--- src/rtl/seq_alu_pkg.sv ---
// Shared definitions for the sequential ALU: operation encodings and FSM state type.
package seq_alu_pkg;

  localparam logic [2:0] OP_AND = 3'b000;
  localparam logic [2:0] OP_OR  = 3'b001;
  localparam logic [2:0] OP_ADD = 3'b010;
  localparam logic [2:0] OP_SUB = 3'b011;
  localparam logic [2:0] OP_MUL = 3'b100;
  localparam logic [2:0] OP_DIV = 3'b101;
  localparam logic [2:0] OP_MOD = 3'b110;
  localparam logic [2:0] OP_ILL = 3'b111;

  typedef enum logic [1:0] {
    IDLE = 2'b00,
    BUSY = 2'b01,
    DONE = 2'b10
  } state_t;

endpackage

--- src/rtl/seq_alu_muldiv.sv ---
// Iterative shift-add multiplier / restoring divider, one step per clock for WIDTH steps.
// A single 2*WIDTH register holds {hi, lo} for MUL and {remainder, quotient} for DIV/MOD.
module seq_alu_muldiv
  import seq_alu_pkg::*;
#(
  parameter int WIDTH = 4
) (
  input  logic                 clk,
  input  logic                 rst,
  input  logic                 start,
  input  logic [2:0]           op,
  input  logic [WIDTH-1:0]     a,
  input  logic [WIDTH-1:0]     b,
  output logic                 done,
  output logic [2*WIDTH-1:0]   result
);

  localparam int CW = $clog2(WIDTH + 1);

  logic               active;
  logic [CW-1:0]      count;
  logic [2*WIDTH-1:0] acc;
  logic [2*WIDTH-1:0] acc_nxt;
  logic [WIDTH-1:0]   opnd;
  logic               is_mul;
  logic               is_mod;
  logic [WIDTH:0]     mul_sum;
  logic [WIDTH:0]     shifted;
  logic [WIDTH-1:0]   diff;
  logic               q_bit;
  logic [WIDTH-1:0]   rem_nxt;
  logic [WIDTH-1:0]   quo_nxt;

  assign done = active && (count == CW'(WIDTH - 1));

  // The trial difference only matters when it is non-negative, so it always fits in WIDTH bits.
  always_comb begin
    mul_sum = {1'b0, acc[2*WIDTH-1:WIDTH]} + (acc[0] ? {1'b0, opnd} : {(WIDTH+1){1'b0}});
    shifted = {acc[2*WIDTH-1:WIDTH], acc[WIDTH-1]};
    q_bit   = (shifted >= {1'b0, opnd});
    diff    = shifted[WIDTH-1:0] - opnd;
    rem_nxt = q_bit ? diff : shifted[WIDTH-1:0];
    quo_nxt = {acc[WIDTH-2:0], q_bit};
    if (is_mul) begin
      acc_nxt = {mul_sum, acc[WIDTH-1:1]};
    end else begin
      acc_nxt = {rem_nxt, quo_nxt};
    end
  end

  always_comb begin
    result = acc_nxt;
    if (!is_mul) begin
      result = is_mod ? {{WIDTH{1'b0}}, rem_nxt} : {{WIDTH{1'b0}}, quo_nxt};
    end
  end

  always_ff @(posedge clk) begin
    if (rst) begin
      active <= 1'b0;
      count  <= '0;
      acc    <= '0;
      opnd   <= '0;
      is_mul <= 1'b0;
      is_mod <= 1'b0;
    end else if (start) begin
      active <= 1'b1;
      count  <= '0;
      is_mul <= (op == OP_MUL);
      is_mod <= (op == OP_MOD);
      if (op == OP_MUL) begin
        acc  <= {{WIDTH{1'b0}}, b};
        opnd <= a;
      end else begin
        acc  <= {{WIDTH{1'b0}}, a};
        opnd <= b;
      end
    end else if (active) begin
      acc <= acc_nxt;
      if (done) begin
        active <= 1'b0;
        count  <= '0;
      end else begin
        count <= count + 1'b1;
      end
    end
  end

endmodule

--- src/rtl/seq_alu.sv ---
// Sequential ALU top: valid/ready handshake, IDLE/BUSY/DONE control, single-cycle ops
// and the output registers; MUL and non-trivial DIV/MOD run in seq_alu_muldiv.
module seq_alu
  import seq_alu_pkg::*;
#(
  parameter int WIDTH = 4
) (
  input  logic                 clk,
  input  logic                 rst,
  input  logic                 in_valid,
  output logic                 in_ready,
  input  logic [WIDTH-1:0]     a,
  input  logic [WIDTH-1:0]     b,
  input  logic [2:0]           op,
  output logic                 out_valid,
  input  logic                 out_ready,
  output logic [2*WIDTH-1:0]   result,
  output logic                 div0,
  output logic                 err
);

  state_t             state;
  state_t             state_nxt;
  logic               accept;
  logic               iter_op;
  logic               md_start;
  logic               md_done;
  logic [2*WIDTH-1:0] md_result;
  logic [2*WIDTH-1:0] quick_result;
  logic               quick_div0;
  logic               quick_err;
  logic [2*WIDTH-1:0] result_q;
  logic               div0_q;
  logic               err_q;

  assign accept   = in_valid && in_ready;
  assign iter_op  = (op == OP_MUL) || (((op == OP_DIV) || (op == OP_MOD)) && (b != '0));
  assign md_start = accept && iter_op;

  seq_alu_muldiv #(.WIDTH(WIDTH)) u_muldiv (
    .clk    (clk),
    .rst    (rst),
    .start  (md_start),
    .op     (op),
    .a      (a),
    .b      (b),
    .done   (md_done),
    .result (md_result)
  );

  always_ff @(posedge clk) begin
    if (rst) begin
      state <= IDLE;
    end else begin
      state <= state_nxt;
    end
  end

  always_comb begin
    state_nxt = state;
    case (state)
      IDLE: if (accept) state_nxt = iter_op ? BUSY : DONE;
      BUSY: if (md_done) state_nxt = DONE;
      DONE: if (out_ready) state_nxt = IDLE;
      default: state_nxt = IDLE;
    endcase
  end

  // Handshake outputs are forced low for the whole time reset is held.
  always_comb begin
    in_ready  = (state == IDLE) && !rst;
    out_valid = (state == DONE) && !rst;
  end

  always_comb begin
    quick_result = '0;
    quick_div0   = 1'b0;
    quick_err    = 1'b0;
    case (op)
      OP_AND: quick_result = {{WIDTH{1'b0}}, a & b};
      OP_OR:  quick_result = {{WIDTH{1'b0}}, a | b};
      OP_ADD: quick_result = {{WIDTH{1'b0}}, a} + {{WIDTH{1'b0}}, b};
      OP_SUB: quick_result = {{WIDTH{1'b0}}, a} - {{WIDTH{1'b0}}, b};
      OP_MUL: quick_result = '0;
      OP_DIV, OP_MOD: begin
        quick_result = '1;
        quick_div0   = 1'b1;
      end
      default: quick_err = 1'b1;
    endcase
  end

  always_ff @(posedge clk) begin
    if (rst) begin
      result_q <= '0;
      div0_q   <= 1'b0;
      err_q    <= 1'b0;
    end else if (accept) begin
      result_q <= iter_op ? '0 : quick_result;
      div0_q   <= iter_op ? 1'b0 : quick_div0;
      err_q    <= iter_op ? 1'b0 : quick_err;
    end else if (md_done) begin
      result_q <= md_result;
    end
  end

  assign result = rst ? '0 : result_q;
  assign div0   = div0_q && out_valid;
  assign err    = err_q && out_valid;

endmodule

--- config.mk ---
export PLATFORM = ihp-sg13g2
export DESIGN_NAME = seq_alu
export DESIGN_NICKNAME = d
export VERILOG_FILES = /design/src/rtl/seq_alu_pkg.sv /design/src/rtl/seq_alu_muldiv.sv /design/src/rtl/seq_alu.sv
export SDC_FILE = /design/constraint.sdc
export NUM_CORES = 1
export LEC_CHECK = 0
export BUFFER_PORTS_ARGS = -buffer_cell sg13g2_buf_4
export CORE_MARGIN = 24
export CORE_UTILIZATION = 44
export DETAILED_ROUTE_END_ITERATION = 7
export GPL_TIMING_DRIVEN = 0
export REMOVE_ABC_BUFFERS = 1
export SLEW_MARGIN = 30
export SYNTH_ARGS = -nofsm -noshare
export SYNTH_HDL_FRONTEND = slang
export SYNTH_SLANG_ARGS = --single-unit
--- constraint.sdc ---
create_clock -name clk -period 1.3 [get_ports clk]
set_clock_uncertainty 0.1 [all_clocks]
set_input_delay 0.26 -clock clk [delete_from_list [all_inputs] [get_ports clk]]
set_output_delay 0.26 -clock clk [all_outputs]
set_load 0.01 [all_outputs]
Word level (Yosys, flattened, before mapping)
Cells that the tools add are included.

word-level totals
  register bits = 30
  bits of input ports = 15
  output and inout port bits = 12
  logic and storage cells = 77

cells by class
  $add $sub $neg = 5
  magnitude comparators = 1
  equal/unequal tests = 12
  mux-type cells = 27
  bitwise logic cells = 2
  reductions and logical operators = 20

operators by type and width
  cell                   count
  $mux W8                8
  $pmux W8 S5            1
  $mux W4                5
  $eq A3 B2 Y1 const B   3
  $eq A3 B3 Y1 const B   3
  $logic_and A1 B1 Y1    8
  $mux W2                4
  $mux W1                7
  $reduce_or A7 Y1       1
  $ne A2 B2 Y1 const B   3
  $pmux W2 S3            1
  $add A4 B4 Y5          1
  $add A4 B5 Y5          1
  $ge A5 B4 Y1           1
  $sub A4 B4 Y5          1
  $and A4 B4 Y4          1
  $or A4 B4 Y4           1
  $reduce_bool A2 Y1     2
  $reduce_bool A4 Y1     1
  $reduce_or A2 Y1       2
  $sub A4 B4 Y4          1
  $add A3 B1 Y3 const B  1
  $eq A3 B1 Y1 const B   1
  $logic_not A3 Y1       1
  7 further kinds        8

Logic depth before layout (Yosys ltp)
Gate-level depths: netlist of run 1.

  depth after elaboration = 7
  gate-level depth with buffers = 9

Hierarchy
A second synthesis of run 1 with hierarchy kept.

second synthesis, totals
  cells, all modules = 421
  area, all modules = 5,412.2 um^2

by module, submodules not included
  module          times used  cells an instance  area an instance (um^2)
  seq_alu_muldiv  1           223                2,897.4
  seq_alu         1           198                2,514.8

Least setup slack after synthesis of run 1
OpenSTA, ideal clock, no wires.

  path type = input to register
  start point = input b[3]
  end point = register result_q[1]
  setup time = 0.138 ns
  arrival time = 1.160 ns
  slack = -0.098 ns
  stages = 8
  path through = buf_8 -> nor4_2 -> nor3_1 -> or3_1 -> buf_4 -> a21o_1 -> and3_1 -> a221oi_1

on the way
  cells in the longest elaborated chain, start to end = 5

ends and longest elaborated chain
  element                 RTL line        text
  start: declaration      seq_alu.sv:13   input logic [WIDTH-1:0] b,
  $reduce_bool A4 Y1      seq_alu.sv:37   assign iter_op = (op == OP_MUL) || (((op == OP_DIV) || (op == OP_MOD)) && (b != '0));
  $logic_and A1 B1 Y1     seq_alu.sv:37
  $logic_or A1 B1 Y1      seq_alu.sv:37
  $mux W8                 seq_alu.sv:99   result_q <= iter_op ? '0 : quick_result;
  $mux W8                 seq_alu.sv:98   end else if (accept) begin
  end signal: assignment  seq_alu.sv:99
  end signal: assignment  seq_alu.sv:103  result_q <= md_result;
  end: declaration        seq_alu.sv:32   logic [2*WIDTH-1:0] result_q;

No other way between the ends.
A chain may end at the register's enable or synchronous reset.

Worst setup path in the final report of run 1
  start point = input op[1]
  end point = register result_q[1]

on the way
  cells in the longest elaborated chain, start to end = 6
  elaborated cells between the ends (all ways) = 14

ends and longest elaborated chain
  element                                              RTL line       text
  start: declaration                                   seq_alu.sv:14  input logic [2:0] op,
  branches (longest 4 deep; another with $pmux W8 S5)  n/a
  $mux W8 (*)                                          seq_alu.sv:99
  $mux W8 (*)                                          seq_alu.sv:98

Every way passes the cells marked *.

==> parameters.txt, run 1 <==
Parameter                              Value

Status
  Outcome ... complete, but fails checks
  Failing checks ... setup timing

Critical path
  Chain of cells forming the critical path ... buf_4 -> buf_1 -> buf_2 -> inv_2 -> nor2_1 -> a221oi_1 -> a21o_1 -> and3_1 -> a221oi_1
  Maximum fanout along the worst path ... 8
  CP Class ... in2reg
  Crit path DAT ... 1390 ps
  CP delay by family, top ... buffers and inverters
  Number of buffer and inverter stages on the critical path ... 4
  Critical path capture point type ... register
  Worst stage delay on the critical path ... 190 ps
  Top cell by count, worst path ... sg13g2_a221oi_1
  Critical path required time ... 1270 ps
  Type of element launching the critical path ... input pin
  Crit path max-delay cell type ... sg13g2_a21o_1

Power and ir drop
  Clock power frac ... about a fifth
  Worst IR drop on VDD ... 0.00472 V
  Cell leakage power ... about 340 nW
  NetSw ... roughly 580 uW
  Power per Cell Area ... 347 nW/um2
  Relative contribution of combinational cells to total power ... between 20% and 30%
  Cell internal power dissipation ... roughly 1.9 mW
  Switching share of total power ... 23.7%
  Part of the total power dissipated in sequential elements ... 54.9%

Global route
  Via count of the first global-routing pass ... 3,426
  Wire length of the first global-routing pass ... 21,200 um
  Overflow left after global routing ... 0
  Maximum number of pins on one net before global-route repair ... 9
  GRT Total Usage ... approximately 7.1%
  Antenna violations before repair ... 0

Finish
  Diodes inserted ... 0
  Layout area overhead ... 28.2%
  Final core occ ... 59.5%
  Area occupied by multi-input gates ... 3540 um2
  Nets ... 577
  Fraction of layout instances using a drive strength above 1 ... 21.2%
  Cell Count, Final, Fillers Out ... 562
  Filler cell count ... 660
  Area occupied by registers ... 1480 um2

Route
  Number of DRC markers after the initial detailed-route iteration ... 307
  Sum of Metal4 wire segment lengths after detailed routing ... 968 um
  Vias per cell ... 6.29
  Initial DRT Pass Iterations ... 4
  Overall via count from detail_route ... 3,534
  WL/cell ... 24.6 um
  Total Metal3 wirelength after detailed routing ... 5910 um
  Wire length after detailed routing ... 13,900 um
  Length of routed wiring on Metal2 ... around 7000 um
  Residual DRC count ... 0
  Remaining antenna violation count after routing ... 0

Placement
  Global placement routability congestion ... 0.488
  Count of buffers inserted at the top-level ports ... 26
  HPWL Detailed ... 9940 um
  Post-placement cell count ... 494

Timing
  Final hold viol count ... 0
  Final max-slew violation count ... 0
  Crit share post-route ... 109%
  Worst Setup Slack, final ... -114 ps
  Slew @ Worst Pin ... 245 ps
  Tmin final ... 1410 ps
  Maximum clock frequency ... 707 MHz
  Number of setup violations in the final report ... 20
  Max_slew headroom ... around nine tenths
  Fin Hold WS ... 176 ps
  Pins over their fanout limit ... 0
  Unrepaired setup endpoints after global routing ... true

Die
  Ports ... 27
  Core Region ... 11,800 um2
  Number of well-tap cells placed ... 0
  Die Footprint ... about 25,000 um2
  Die Span Y ... approximately 160 um
  Die width ... about 160 um
  Number of placement rows ... 28
  Initial core utilization ... 46.4%

Clock network
  Clock latency at the later pin of the worst-skew pair ... 220 ps
  Clock transition at the registers of the reported paths ... 40 ps
  Number of buffers created by CTS ... 9
  Clock sink count ... 30
  CTS root buf ... sg13g2_buf_4
  Max Buffers Root-to-Sink ... 2
  H-tree Lvls ... 3
  TritonCTS clock tree ... done

Job
  Number of max-capacitance violations reported ... 0

Synth
  Synth Instances ... 438
  Flop and latch count out of synthesis ... 30
  Syn Std Cell Area ... 5460 um2
  Number of unique standard cell types used by synthesis ... 37
  Post-synthesis sequential area ratio ... 26.9%
  Synth warnings ... 1
  Top_reg_cell synth ... sg13g2_dfrbpq_1
  Avg Inst Size Synth ... 12.5 um2

Hold path
  Type of the most critical hold path ... in2reg
## tightest hold or removal path: stages
cell	delay [ps]
sg13g2_buf_16	50
sg13g2_buf_1	90
sg13g2_a221oi_1	60
## what timing repair did
action,4_1_cts,5_1_grt
setup buffers,43,15
cloned,0,0
hold buffers,0,0
endpoints found under the setup margin,33,30
resized for setup,62,33
pin swaps,30,18
endpoints found under the hold margin,0,0
## power by group through the flow
stage               combinational, mW  sequential [mW]  clock (mW)
floorplan                       0.267             1.35           0
global placement                0.405             1.37           0
detailed placement              0.459             1.35           0
CTS                             0.538             1.33       0.515
global route                    0.652             1.34       0.558
finish                          0.599             1.33       0.498
## sequential cells by signal, indices dropped and copies added, names as in the netlist
register and cells:
div0_q 1, err_q 1, result_q 8, state 2, u_muldiv.acc 8, u_muldiv.active 1, u_muldiv.count 3, u_muldiv.is_mod 1
u_muldiv.is_mul 1, u_muldiv.opnd 4
## Yosys cell counts, types with 5 or more instances
cell | count | share of area, %
sg13g2_a21o_1 | 8 | 1.9
sg13g2_a21oi_1 | 30 | 5.0
sg13g2_a221oi_1 | 21 | 5.6
sg13g2_a22oi_1 | 9 | 1.8
sg13g2_and2_1 | 18 | 3.0
sg13g2_and3_1 | 5 | 1.2
sg13g2_buf_1 | 20 | 2.7
sg13g2_buf_2 | 13 | 2.2
sg13g2_buf_4 | 7 | 1.9
sg13g2_dfrbpq_1 | 30 | 27
sg13g2_inv_1 | 23 | 2.3
sg13g2_mux2_1 | 9 | 3.0
sg13g2_nand2_1 | 26 | 3.5
sg13g2_nand2b_1 | 20 | 3.3
sg13g2_nand3_1 | 10 | 1.7
sg13g2_nand3b_1 | 7 | 1.6
sg13g2_nand4_1 | 5 | 1.0
sg13g2_nor2_1 | 55 | 7.3
sg13g2_nor2b_1 | 14 | 2.3
sg13g2_nor3_1 | 19 | 3.2
sg13g2_nor4_1 | 5 | 1.0
sg13g2_o21ai_1 | 35 | 5.8
sg13g2_or2_1 | 12 | 2.0
sg13g2_or3_1 | 7 | 1.6
sg13g2_xnor2_1 | 7 | 1.9
sg13g2_xor2_1 | 5 | 1.3
## final cells by class
class,instances,area share [%]
repair buffers,126,21.4
clock inverters,2,0.155
inverters,23,1.89
flip-flops and latches,30,21.2
tie cells,30,3.11
multi-input cells,342,50.5
clock buffers,9,1.86
## cell families (layout without fill, tap and decap cells)
logic type,count (synthesis),after routing,synth area share (%)
AO/OA/AOI/OAI,106,106,20.8
flip-flops,30,30,26.9
other,1,30,0.133
XOR/XNOR,12,12,3.19
AND/OR/NAND/NOR,215,215,35.8
buffers and inverters,65,160,10.2
multiplexers,9,9,2.99
## cell usage in the layout (no fill, tap or decap), types with 6 or more instances in the layout
master            n
sg13g2_a21o_1     8
sg13g2_a21oi_1   28
sg13g2_a221oi_1  21
sg13g2_a22oi_1    9
sg13g2_and2_1    14
sg13g2_buf_1     62
sg13g2_buf_2     20
sg13g2_buf_4     40
sg13g2_buf_8      8
sg13g2_dfrbpq_1  23
sg13g2_dfrbpq_2   7
sg13g2_inv_1     21
sg13g2_mux2_1     9
sg13g2_nand2_1   22
sg13g2_nand2b_1  15
sg13g2_nand2b_2   6
sg13g2_nand3_1   10
sg13g2_nand3b_1   7
sg13g2_nor2_1    53
sg13g2_nor2b_1   12
sg13g2_nor3_1    15
sg13g2_o21ai_1   35
sg13g2_or2_1     11
sg13g2_or3_1      6
sg13g2_tiehi     30
sg13g2_xnor2_1    7
## stage by stage
stage | area [um2] | setup TNS [ps] | setup WS (ps) | power (mW)
2_1_floorplan | 5240 | -740 | -173 | 1.62
5_1_grt | 7010 | -1760 | -150 | 2.55
3_3_place_gp | 5620 | -10460 | -686 | 1.77
3_5_place_dp | 5930 | -18970 | -945 | 1.81
6_report | 7010 | -805 | -114 | 2.43
4_1_cts | 6680 | -73.9 | -29.6 | 2.39
## layer usage
metal | vias up | part of all wire (%) | GRT usage, %
Metal1 | 1757 | - | -
Metal2 | 1589 | 50 | 17.3
Metal3 | 178 | 43 | 11.5
Metal4 | 10 | 7.0 | 0.140
Metal5 | - | 0.61 | 0
## worst paths after layout
check | cells after the start | from | endpoint | slack, ps
worst min-delay path | 3 | rst | u_muldiv.acc[0] | 180
worst max-delay path | 9 | op[1] | result_q[1] | -110
worst min register to register | 1 | u_muldiv.count[2] | u_muldiv.count[2] | 180
worst max register to register | 8 | state[0] | result_q[0] | -80
Power figures use the tool's default switching activity.
==> run 2: changes to the inputs <==
ABC_AREA = 1   (was unset)
PLACE_DENSITY = 0.65   (was unset)
==> parameters.txt, run 2 <==
Parameter                              Value

Synth
  Most common cell in the netlist ... sg13g2_nand2_1 (was sg13g2_nor2_1)
  Cell types occupying the most area after synthesis ... sg13g2_dfrbpq_1, sg13g2_a21oi_1, sg13g2_nand2_1 (was sg13g2_dfrbpq_1, sg13g2_nor2_1, sg13g2_o21ai_1)
  Avg Inst Size Synth ... 12.2 um2 (was 12.5 um2)
  Post-synthesis sequential area ratio ... 34.9% (was 26.9%)
  Largest family of logic cells by synthesized area ... simple AND/OR/NAND/NOR gates (unchanged)
  Flop and latch count out of synthesis ... 30 (unchanged)
  Number of unique standard cell types used by synthesis ... 30 (was 37)
  Synth top area share ... 34.9% (was 26.9%)
  Syn Std Cell Area ... 4210 um2 (was 5460 um2)
  Synth warnings ... 1 (unchanged)
  Largest area contributor in the synthesized netlist ... sg13g2_dfrbpq_1 (unchanged)
  Parity-gate share of the synthesized area counting xor and xnor cells ... 2.76% (was 3.19%)
  Fraction of the mapped netlist area in compound gates ... 20.8% (about the same)
  Synth Instances ... 344 (was 438)
  Portion of netlist area occupied by mux cells ... 0% (was 2.99%)
  Top cell types by occurrence after synthesis ... sg13g2_nand2_1, sg13g2_a21oi_1, sg13g2_o21ai_1 (was sg13g2_nor2_1, sg13g2_o21ai_1, sg13g2_a21oi_1, sg13g2_dfrbpq_1, sg13g2_nand2_1)
  Top_reg_cell synth ... sg13g2_dfrbpq_1 (unchanged)
  Area share of and/or/nand/nor cells after synthesis ... 33.0% (was 35.8%)

Clock network
  Number of buffers created by CTS ... 9 (unchanged)
  Clock sink count ... 30 (unchanged)
  H-tree Lvls ... 3 (unchanged)
  Max Buffers Root-to-Sink ... 2 (unchanged)
  TritonCTS clock tree ... done (unchanged)
  Clock latency at the later pin of the worst-skew pair ... 220 ps (about the same)
  CTS root buf ... sg13g2_buf_4 (unchanged)
  Clock transition at the registers of the reported paths ... 40 ps (about the same)

Global route
  Wire length of the first global-routing pass ... 14,800 um (was 21,200 um)
  GRT Total Usage ... 6.07% (was 7.06%)
  Maximum number of pins on one net before global-route repair ... 9 (unchanged)
  Antenna violations before repair ... 0 (unchanged)
  Via count of the first global-routing pass ... 2,473 (was 3,426)
  Overflow left after global routing ... 0 (unchanged)

Finish
  Nets ... 458 (was 577)
  Most used cells in the layout excluding fill and tap cells ... sg13g2_nand2_1, sg13g2_a21oi_1, sg13g2_o21ai_1 (was sg13g2_buf_1, sg13g2_nor2_1, sg13g2_buf_4)
  Diodes inserted ... 0 (unchanged)
  Layout area overhead ... 28.7% (was 28.2%)
  Largest regs ... result_q (8), u_muldiv.acc (8), u_muldiv.opnd (4) (unchanged)
  Final core occ ... 58.9% (was 59.5%)
  Fraction of layout instances using a drive strength above 1 ... 23.7% (was 21.2%)
  Most common cell after layout, fill and taps aside ... sg13g2_nand2_1 (was sg13g2_buf_1)
  Filler cell count ... 544 (was 660)

Critical path
  Crit path DAT ... 1360 ps (was 1390 ps)
  Type of element launching the critical path ... register (was input pin)
  Maximum fanout along the worst path ... 3 (was 8)
  CP Class ... reg2reg (was in2reg)
  Chain of cells forming the critical path ... buf_1 -> buf_8 -> a21o_1 -> nand3_1 -> nand2_2 -> o21ai_1 -> nand2b_1 -> nand3_1 -> o21ai_1 -> nand2_1 -> a21oi_1 (was buf_4 -> buf_1 -> buf_2 -> inv_2 -> nor2_1 -> a221oi_1 -> a21o_1 -> and3_1 -> a221oi_1)
  Worst stage delay on the critical path ... 200 ps (was 190 ps)
  Critical path required time ... 1300 ps (was 1270 ps)
  Number of buffer and inverter stages on the critical path ... 2 (was 4)
  Crit path max-delay cell type ... sg13g2_dfrbpq_2 (was sg13g2_a21o_1)
  CP delay by family, top ... simple AND/OR/NAND/NOR gates (was buffers and inverters)
  Critical path capture point type ... register (unchanged)

Timing
  Max_slew headroom ... 89.8% (was 90.2%)
  Number of setup violations in the final report ... 10 (was 20)
  Final hold viol count ... 0 (unchanged)
  Crit share post-route ... 105% (was 109%)
  Fin Hold WS ... 97.6 ps (was 176 ps)
  Unrepaired setup endpoints after global routing ... true (unchanged)
  Final max-slew violation count ... 0 (unchanged)
  Slew @ Worst Pin ... 255 ps (was 245 ps)
  Worst Setup Slack, final ... -67.4 ps (was -114 ps)
  Pins over their fanout limit ... 0 (unchanged)
  Maximum clock frequency ... 731 MHz (was 707 MHz)
  Tmin final ... 1370 ps (was 1410 ps)

Status
  Failing checks ... setup timing (unchanged)
  Outcome ... complete, but fails checks (unchanged)

Route
  Sum of Metal4 wire segment lengths after detailed routing ... 299 um (was 968 um)
  Remaining antenna violation count after routing ... 0 (unchanged)
  Length of routed wiring on Metal2 ... 4760 um (was 6890 um)
  Number of DRC markers after the initial detailed-route iteration ... 195 (was 307)
  Initial DRT Pass Iterations ... 4 (unchanged)
  Overall via count from detail_route ... 2,490 (was 3,534)
  Total Metal3 wirelength after detailed routing ... 4200 um (was 5910 um)
  Wire length after detailed routing ... 9260 um (was 13,900 um)
  Residual DRC count ... 0 (unchanged)
  Vias per cell ... 5.62 (was 6.29)
  WL/cell ... 20.9 um (was 24.6 um)

Power and ir drop
  NetSw ... 523 uW (was 576 uW)
  Cell leakage power ... 259 nW (was 338 nW)
  Clock power frac ... 21.3% (was 20.5%)
  Worst IR drop on VDD ... 0.00433 V (was 0.00472 V)
  Cell internal power dissipation ... 1.78 mW (was 1.86 mW)
  Switching share of total power ... 22.7% (was 23.7%)
  Part of the total power dissipated in sequential elements ... 58.4% (was 54.9%)
  Relative contribution of combinational cells to total power ... 20.3% (was 24.6%)
  Power per Cell Area ... 425 nW/um2 (was 347 nW/um2)

Placement
  Global placement routability congestion ... 0.515 (was 0.488)
  HPWL Detailed ... 7110 um (was 9940 um)
  Count of buffers inserted at the top-level ports ... 26 (unchanged)

Job
  Number of max-capacitance violations reported ... 0 (unchanged)

Die
  Die width ... 146 um (was 159 um)
  Core Region ... 9210 um2 (was 11,800 um2)
  Ports ... 27 (unchanged)
  Initial core utilization ... 45.8% (was 46.4%)
  Die Span Y ... 146 um (was 159 um)
  Number of well-tap cells placed ... 0 (unchanged)
  Die Footprint ... 21,300 um2 (was 25,400 um2)
  Number of placement rows ... 25 (was 28)

Hold path
  Type of the most critical hold path ... in2reg (unchanged)
-- run 2: metal layers --
layer   track usage, %  part of all wire (%)
Metal3            9.98                    45
Metal5               0                     0
Metal2            14.8                    51
Metal4               0                   3.2
-- run 2: layout make-up --
cell class / count / area, um2 / share of cell area, %
multi-input combinational: 261 / 2470 / 45.6
sequential: 30 / 1480 / 27.3
timing repair buffer: 68 / 822 / 15.2
inverter: 43 / 285 / 5.25
tie: 30 / 218 / 4.01
clock buffer: 9 / 131 / 2.41
clock inverter: 2 / 10.9 / 0.201
-- run 2: per-stage QoR --
stage | instance area, um2 | worst slack, ps | total power [mW] | std cells | TNS (ps)
after floorplan | 4340 | -25.1 | 1.59 | 364 | -25.1
after global placement | 4710 | -436 | 1.71 | 390 | -7240
after detailed placement | 4820 | -938 | 1.73 | 405 | -21280
after CTS | 5270 | -54.2 | 2.29 | 435 | -227
after global routing | 5420 | -181 | 2.41 | 443 | -2110
final | 5420 | -67.4 | 2.30 | 443 | -400
-- run 2: kinds of logic (layout without fill, tap and decap cells) --
family                    count (synthesis)  after routing
and+or+nand+nor                         160            160
AOI/OAI and AO/OA                        93             93
buffers and inverters                    52            122
DFF                                      30             30
xor gates and xnor gates                  8              8
other                                     1             30
-- run 2: worst paths after layout --
check | start | endpoint | slack (ps) | cells past startpoint
max | u_muldiv.opnd[1] | u_muldiv.acc[6] | -70 | 11
min reg2reg | u_muldiv.count[2] | u_muldiv.count[2] | 190 | 2
min | rst | state[1] | 100 | 2
max reg2reg | u_muldiv.opnd[1] | u_muldiv.acc[6] | -70 | 11
-- run 2: power by group through the flow --
stage | Clock (mW) | Combinational, mW | Sequential (mW)
3_3_place_gp | 0 | 0.358 | 1.36
2_1_floorplan | 0 | 0.239 | 1.35
6_report | 0.490 | 0.468 | 1.34
5_1_grt | 0.540 | 0.518 | 1.35
3_5_place_dp | 0 | 0.374 | 1.36
4_1_cts | 0.504 | 0.442 | 1.34
-- run 2: repair_timing --
item,in CTS,in global routing
endpoints found under the setup margin,38,23
pin swaps,13,16
setup buffers,22,10
hold buffers,0,0
resized for setup,40,19
==> run 3: changes to the inputs <==
SYNTH_HIERARCHICAL = 1   (was unset)
==> parameters.txt, run 3 <==
Parameter                              Value

Critical path
  Maximum fanout along the worst path ... 6 (was 3)
  Crit path max-delay cell type ... sg13g2_dfrbpq_2 (unchanged)
  CP delay by family, top ... simple AND/OR/NAND/NOR gates (unchanged)
  Type of element launching the critical path ... register (unchanged)
  Number of buffer and inverter stages on the critical path ... 2 (unchanged)
  Crit path DAT ... 1510 ps (was 1360 ps)
  Chain of cells forming the critical path ... nor2_2 -> o21ai_1 -> nand2_1 -> nand2_2 -> nand2_2 -> nand2_2 -> buf_1 -> inv_2 -> nand2_2 -> nand2_2 -> o21ai_1 -> nand2_1 -> o21ai_1 -> nor2b_2 -> nor2b_1 (was buf_1 -> buf_8 -> a21o_1 -> nand3_1 -> nand2_2 -> o21ai_1 -> nand2b_1 -> nand3_1 -> o21ai_1 -> nand2_1 -> a21oi_1)
  CP Class ... reg2reg (unchanged)
  Critical path capture point type ... register (unchanged)
  Worst stage delay on the critical path ... 210 ps (was 200 ps)
  Critical path required time ... 1310 ps (was 1300 ps)
  Top cell by count, worst path ... sg13g2_nand2_2

Clock network
  Number of buffers added to fix hold violations after cts ... 0 (unchanged)
  CTS root buf ... sg13g2_buf_4 (unchanged)
  H-tree Lvls ... 3 (unchanged)
  Number of buffers created by CTS ... 9 (unchanged)
  Clock transition at the registers of the reported paths ... 40 ps (about the same)
  Clock sink count ... 30 (unchanged)
  Clock latency at the later pin of the worst-skew pair ... 220 ps (about the same)
  TritonCTS clock tree ... done (unchanged)
  Max Buffers Root-to-Sink ... 2 (unchanged)

Finish
  Nets ... 496 (was 458)
  Most common cell after layout, fill and taps aside ... sg13g2_buf_1 (was sg13g2_nand2_1)
  Layout area overhead ... 32.7% (was 28.7%)
  Cell Count, Final, Fillers Out ... 481 (was 443)
  Largest regs ... result_q (8), u_muldiv/acc (8), u_muldiv/opnd (4) (was result_q (8), u_muldiv.acc (8), u_muldiv.opnd (4))
  Diodes inserted ... 0 (unchanged)
  Fraction of layout instances using a drive strength above 1 ... 21.2% (was 23.7%)
  Most used cells in the layout excluding fill and tap cells ... sg13g2_buf_1, sg13g2_o21ai_1, sg13g2_inv_1 (was sg13g2_nand2_1, sg13g2_a21oi_1, sg13g2_o21ai_1)
  Final std cell area, no fill ... 5690 um2 (was 5420 um2)

Synth
  Most common cell in the netlist ... sg13g2_o21ai_1 (was sg13g2_nand2_1)
  Top cell types by occurrence after synthesis ... sg13g2_o21ai_1, sg13g2_nand2_1, sg13g2_inv_1 (was sg13g2_nand2_1, sg13g2_a21oi_1, sg13g2_o21ai_1)
  Cell types occupying the most area after synthesis ... sg13g2_dfrbpq_1, sg13g2_o21ai_1, sg13g2_nand2_1 (was sg13g2_dfrbpq_1, sg13g2_a21oi_1, sg13g2_nand2_1)
  Flop and latch count out of synthesis ... 30 (unchanged)
  Largest area contributor in the synthesized netlist ... sg13g2_dfrbpq_1 (unchanged)
  Synth Instances ... 360 (was 344)
  Number of unique standard cell types used by synthesis ... 29 (was 30)
  Post-synthesis sequential area ratio ... 34.3% (was 34.9%)
  Avg Inst Size Synth ... 11.9 um2 (was 12.2 um2)
  Synth warnings ... 4 (was 1)
  Syn Std Cell Area ... 4290 um2 (was 4210 um2)
  Top_reg_cell synth ... sg13g2_dfrbpq_1 (unchanged)
  Synth top area share ... 34.3% (was 34.9%)

Route
  Wire length after detailed routing ... 9980 um (was 9260 um)
  Overall via count from detail_route ... 2,715 (was 2,490)
  WL/cell ... 20.7 um (was 20.9 um)
  Number of DRC markers after the initial detailed-route iteration ... 195 (unchanged)
  Vias per cell ... 5.64 (was 5.62)
  Residual DRC count ... 0 (unchanged)
  Initial DRT Pass Iterations ... 5 (was 4)
  Remaining antenna violation count after routing ... 0 (unchanged)

Die
  Die Span Y ... 147 um (was 146 um)
  Ports ... 27 (unchanged)
  Initial core utilization ... 46.1% (was 45.8%)
  Die width ... 147 um (was 146 um)
  Core Region ... 9300 um2 (was 9210 um2)
  Number of placement rows ... 25 (unchanged)
  Number of well-tap cells placed ... 0 (unchanged)
  Die Footprint ... 21,500 um2 (was 21,300 um2)

Timing
  Tmin final ... 1500 ps (was 1370 ps)
  Unrepaired setup endpoints after global routing ... true (unchanged)
  Pins over their fanout limit ... 0 (unchanged)
  Worst Setup Slack, final ... -201 ps (was -67.4 ps)
  Final max-slew violation count ... 0 (unchanged)
  Slew @ Worst Pin ... 218 ps (was 255 ps)
  Number of setup violations in the final report ... 12 (was 10)
  Maximum clock frequency ... 666 MHz (was 731 MHz)
  Fin Hold WS ... 95.3 ps (was 97.6 ps)
  Crit share post-route ... 115% (was 105%)
  Max_slew headroom ... 91.3% (was 89.8%)
  Final hold viol count ... 0 (unchanged)

Placement
  Total placed instance area ... 4910 um2 (was 4820 um2)
  Global placement routability congestion ... 0.475 (was 0.515)
  HPWL Detailed ... 7360 um (was 7110 um)
  Count of buffers inserted at the top-level ports ... 26 (unchanged)
  DP Worst Slack ... -909 ps (was -938 ps)
  Post-placement cell count ... 421 (was 405)

Power and ir drop
  Worst IR drop on VDD ... 0.00393 V (was 0.00433 V)
  Cell leakage power ... 253 nW (was 259 nW)
  Power per Cell Area ... 391 nW/um2 (was 425 nW/um2)

Global route
  Overflow left after global routing ... 0 (unchanged)
  Maximum number of pins on one net before global-route repair ... 9 (unchanged)
  Wire length of the first global-routing pass ... 16,000 um (was 14,800 um)
  Via count of the first global-routing pass ... 2,681 (was 2,473)
  Antenna violations before repair ... 0 (unchanged)
  GRT Total Usage ... 6.45% (was 6.07%)

Status
  Failing checks ... setup timing (unchanged)
  Outcome ... complete, but fails checks (unchanged)

Hold path
  Type of the most critical hold path ... in2reg (unchanged)

Job
  Number of max-capacitance violations reported ... 0 (unchanged)
==> run 3: changes by cell type in the layout (fill, tap and decap cells not counted), sizes merged, moves of 2 or more <==
cell / previous run / this run
buf: 77 / 99
o21ai: 37 / 52
inv: 45 / 56
a21oi: 48 / 38
nand2b: 11 / 7
nor2: 26 / 29
nor2b: 11 / 14
nor3: 13 / 16
and3: 2 / 0
nand4: 3 / 1
==> run 3: cell families (layout without fill, tap and decap cells) <==
group,Yosys count,in the layout,synth area share [%]
DFF,30,30,34.3
and+or+nand+nor,160,160,32.1
AOI/OAI and AO/OA,98,98,21.8
buffers and inverters,62,155,8.80
xor gates and xnor gates,8,8,2.71
other,2,30,0.339
==> run 3: routing by layer <==
layer | global-route usage, % | share of wire (%) | wire [um] | vias to the layer above
Metal5 | 0 | 0.070 | 7 | -
Metal2 | 16.1 | 51 | 5110 | 1209
Metal4 | 0 | 4.3 | 428 | 2
Metal3 | 10.4 | 44 | 4440 | 88
Metal1 | - | - | - | 1416
==> run 3: repair_timing <==
action,CTS,global route
gates resized for setup,23,33
gates cloned,0,0
setup buffers,52,30
setup endpoints to repair,35,27
pin swaps,39,33
==> run 3: per-stage QoR <==
step	util, %	TNS, ps	power (mW)
floorplan	-	-3380	1.53
global placement	51.6	-13840	1.64
detailed placement	52.8	-19340	1.66
CTS	58.6	-912	2.19
global route	61.2	-2860	2.33
finish	61.2	-1210	2.23
==> run 3: worst register-to-register path, stage by stage (launching register included) <==
cell and delay, ps:
sg13g2_dfrbpq_2 210, sg13g2_nor2_2 50, sg13g2_o21ai_1 130, sg13g2_nand2_1 90, sg13g2_nand2_2 50, sg13g2_nand2_2 50, sg13g2_nand2_2 70, sg13g2_buf_1 90
sg13g2_inv_2 30, sg13g2_nand2_2 30, sg13g2_nand2_2 60, sg13g2_o21ai_1 110, sg13g2_nand2_1 70, sg13g2_o21ai_1 90, sg13g2_nor2b_2 120, sg13g2_nor2b_1 40
==> run 3: report_power, final <==
group	switching, mW	internal, mW
Combinational	0.231	0.179
Clock	0.234	0.257
Sequential	0.0203	1.30
Total	0.485	1.74
==> run 3: final cells by class <==
| cell class | count | area (um2) |
|---|---|---|
| clock inverters | 2 | 10.9 |
| clock buffers | 9 | 131 |
| repair buffers | 90 | 1020 |
| tie cells | 30 | 218 |
| flip-flops and latches | 30 | 1480 |
| inverters | 54 | 327 |
| multi-input cells | 266 | 2500 |
| fillers | 545 | 3610 |
==> run 3: final timing paths <==
path                     start           endpoint  depth (start not counted)  slack (ps)
max            u_muldiv/acc[3]        result_q[3]                         15        -200
min                        rst           state[1]                          2         100
max reg2reg    u_muldiv/acc[3]        result_q[3]                         15        -200
min reg2reg  u_muldiv/count[1]  u_muldiv/count[1]                          2         190
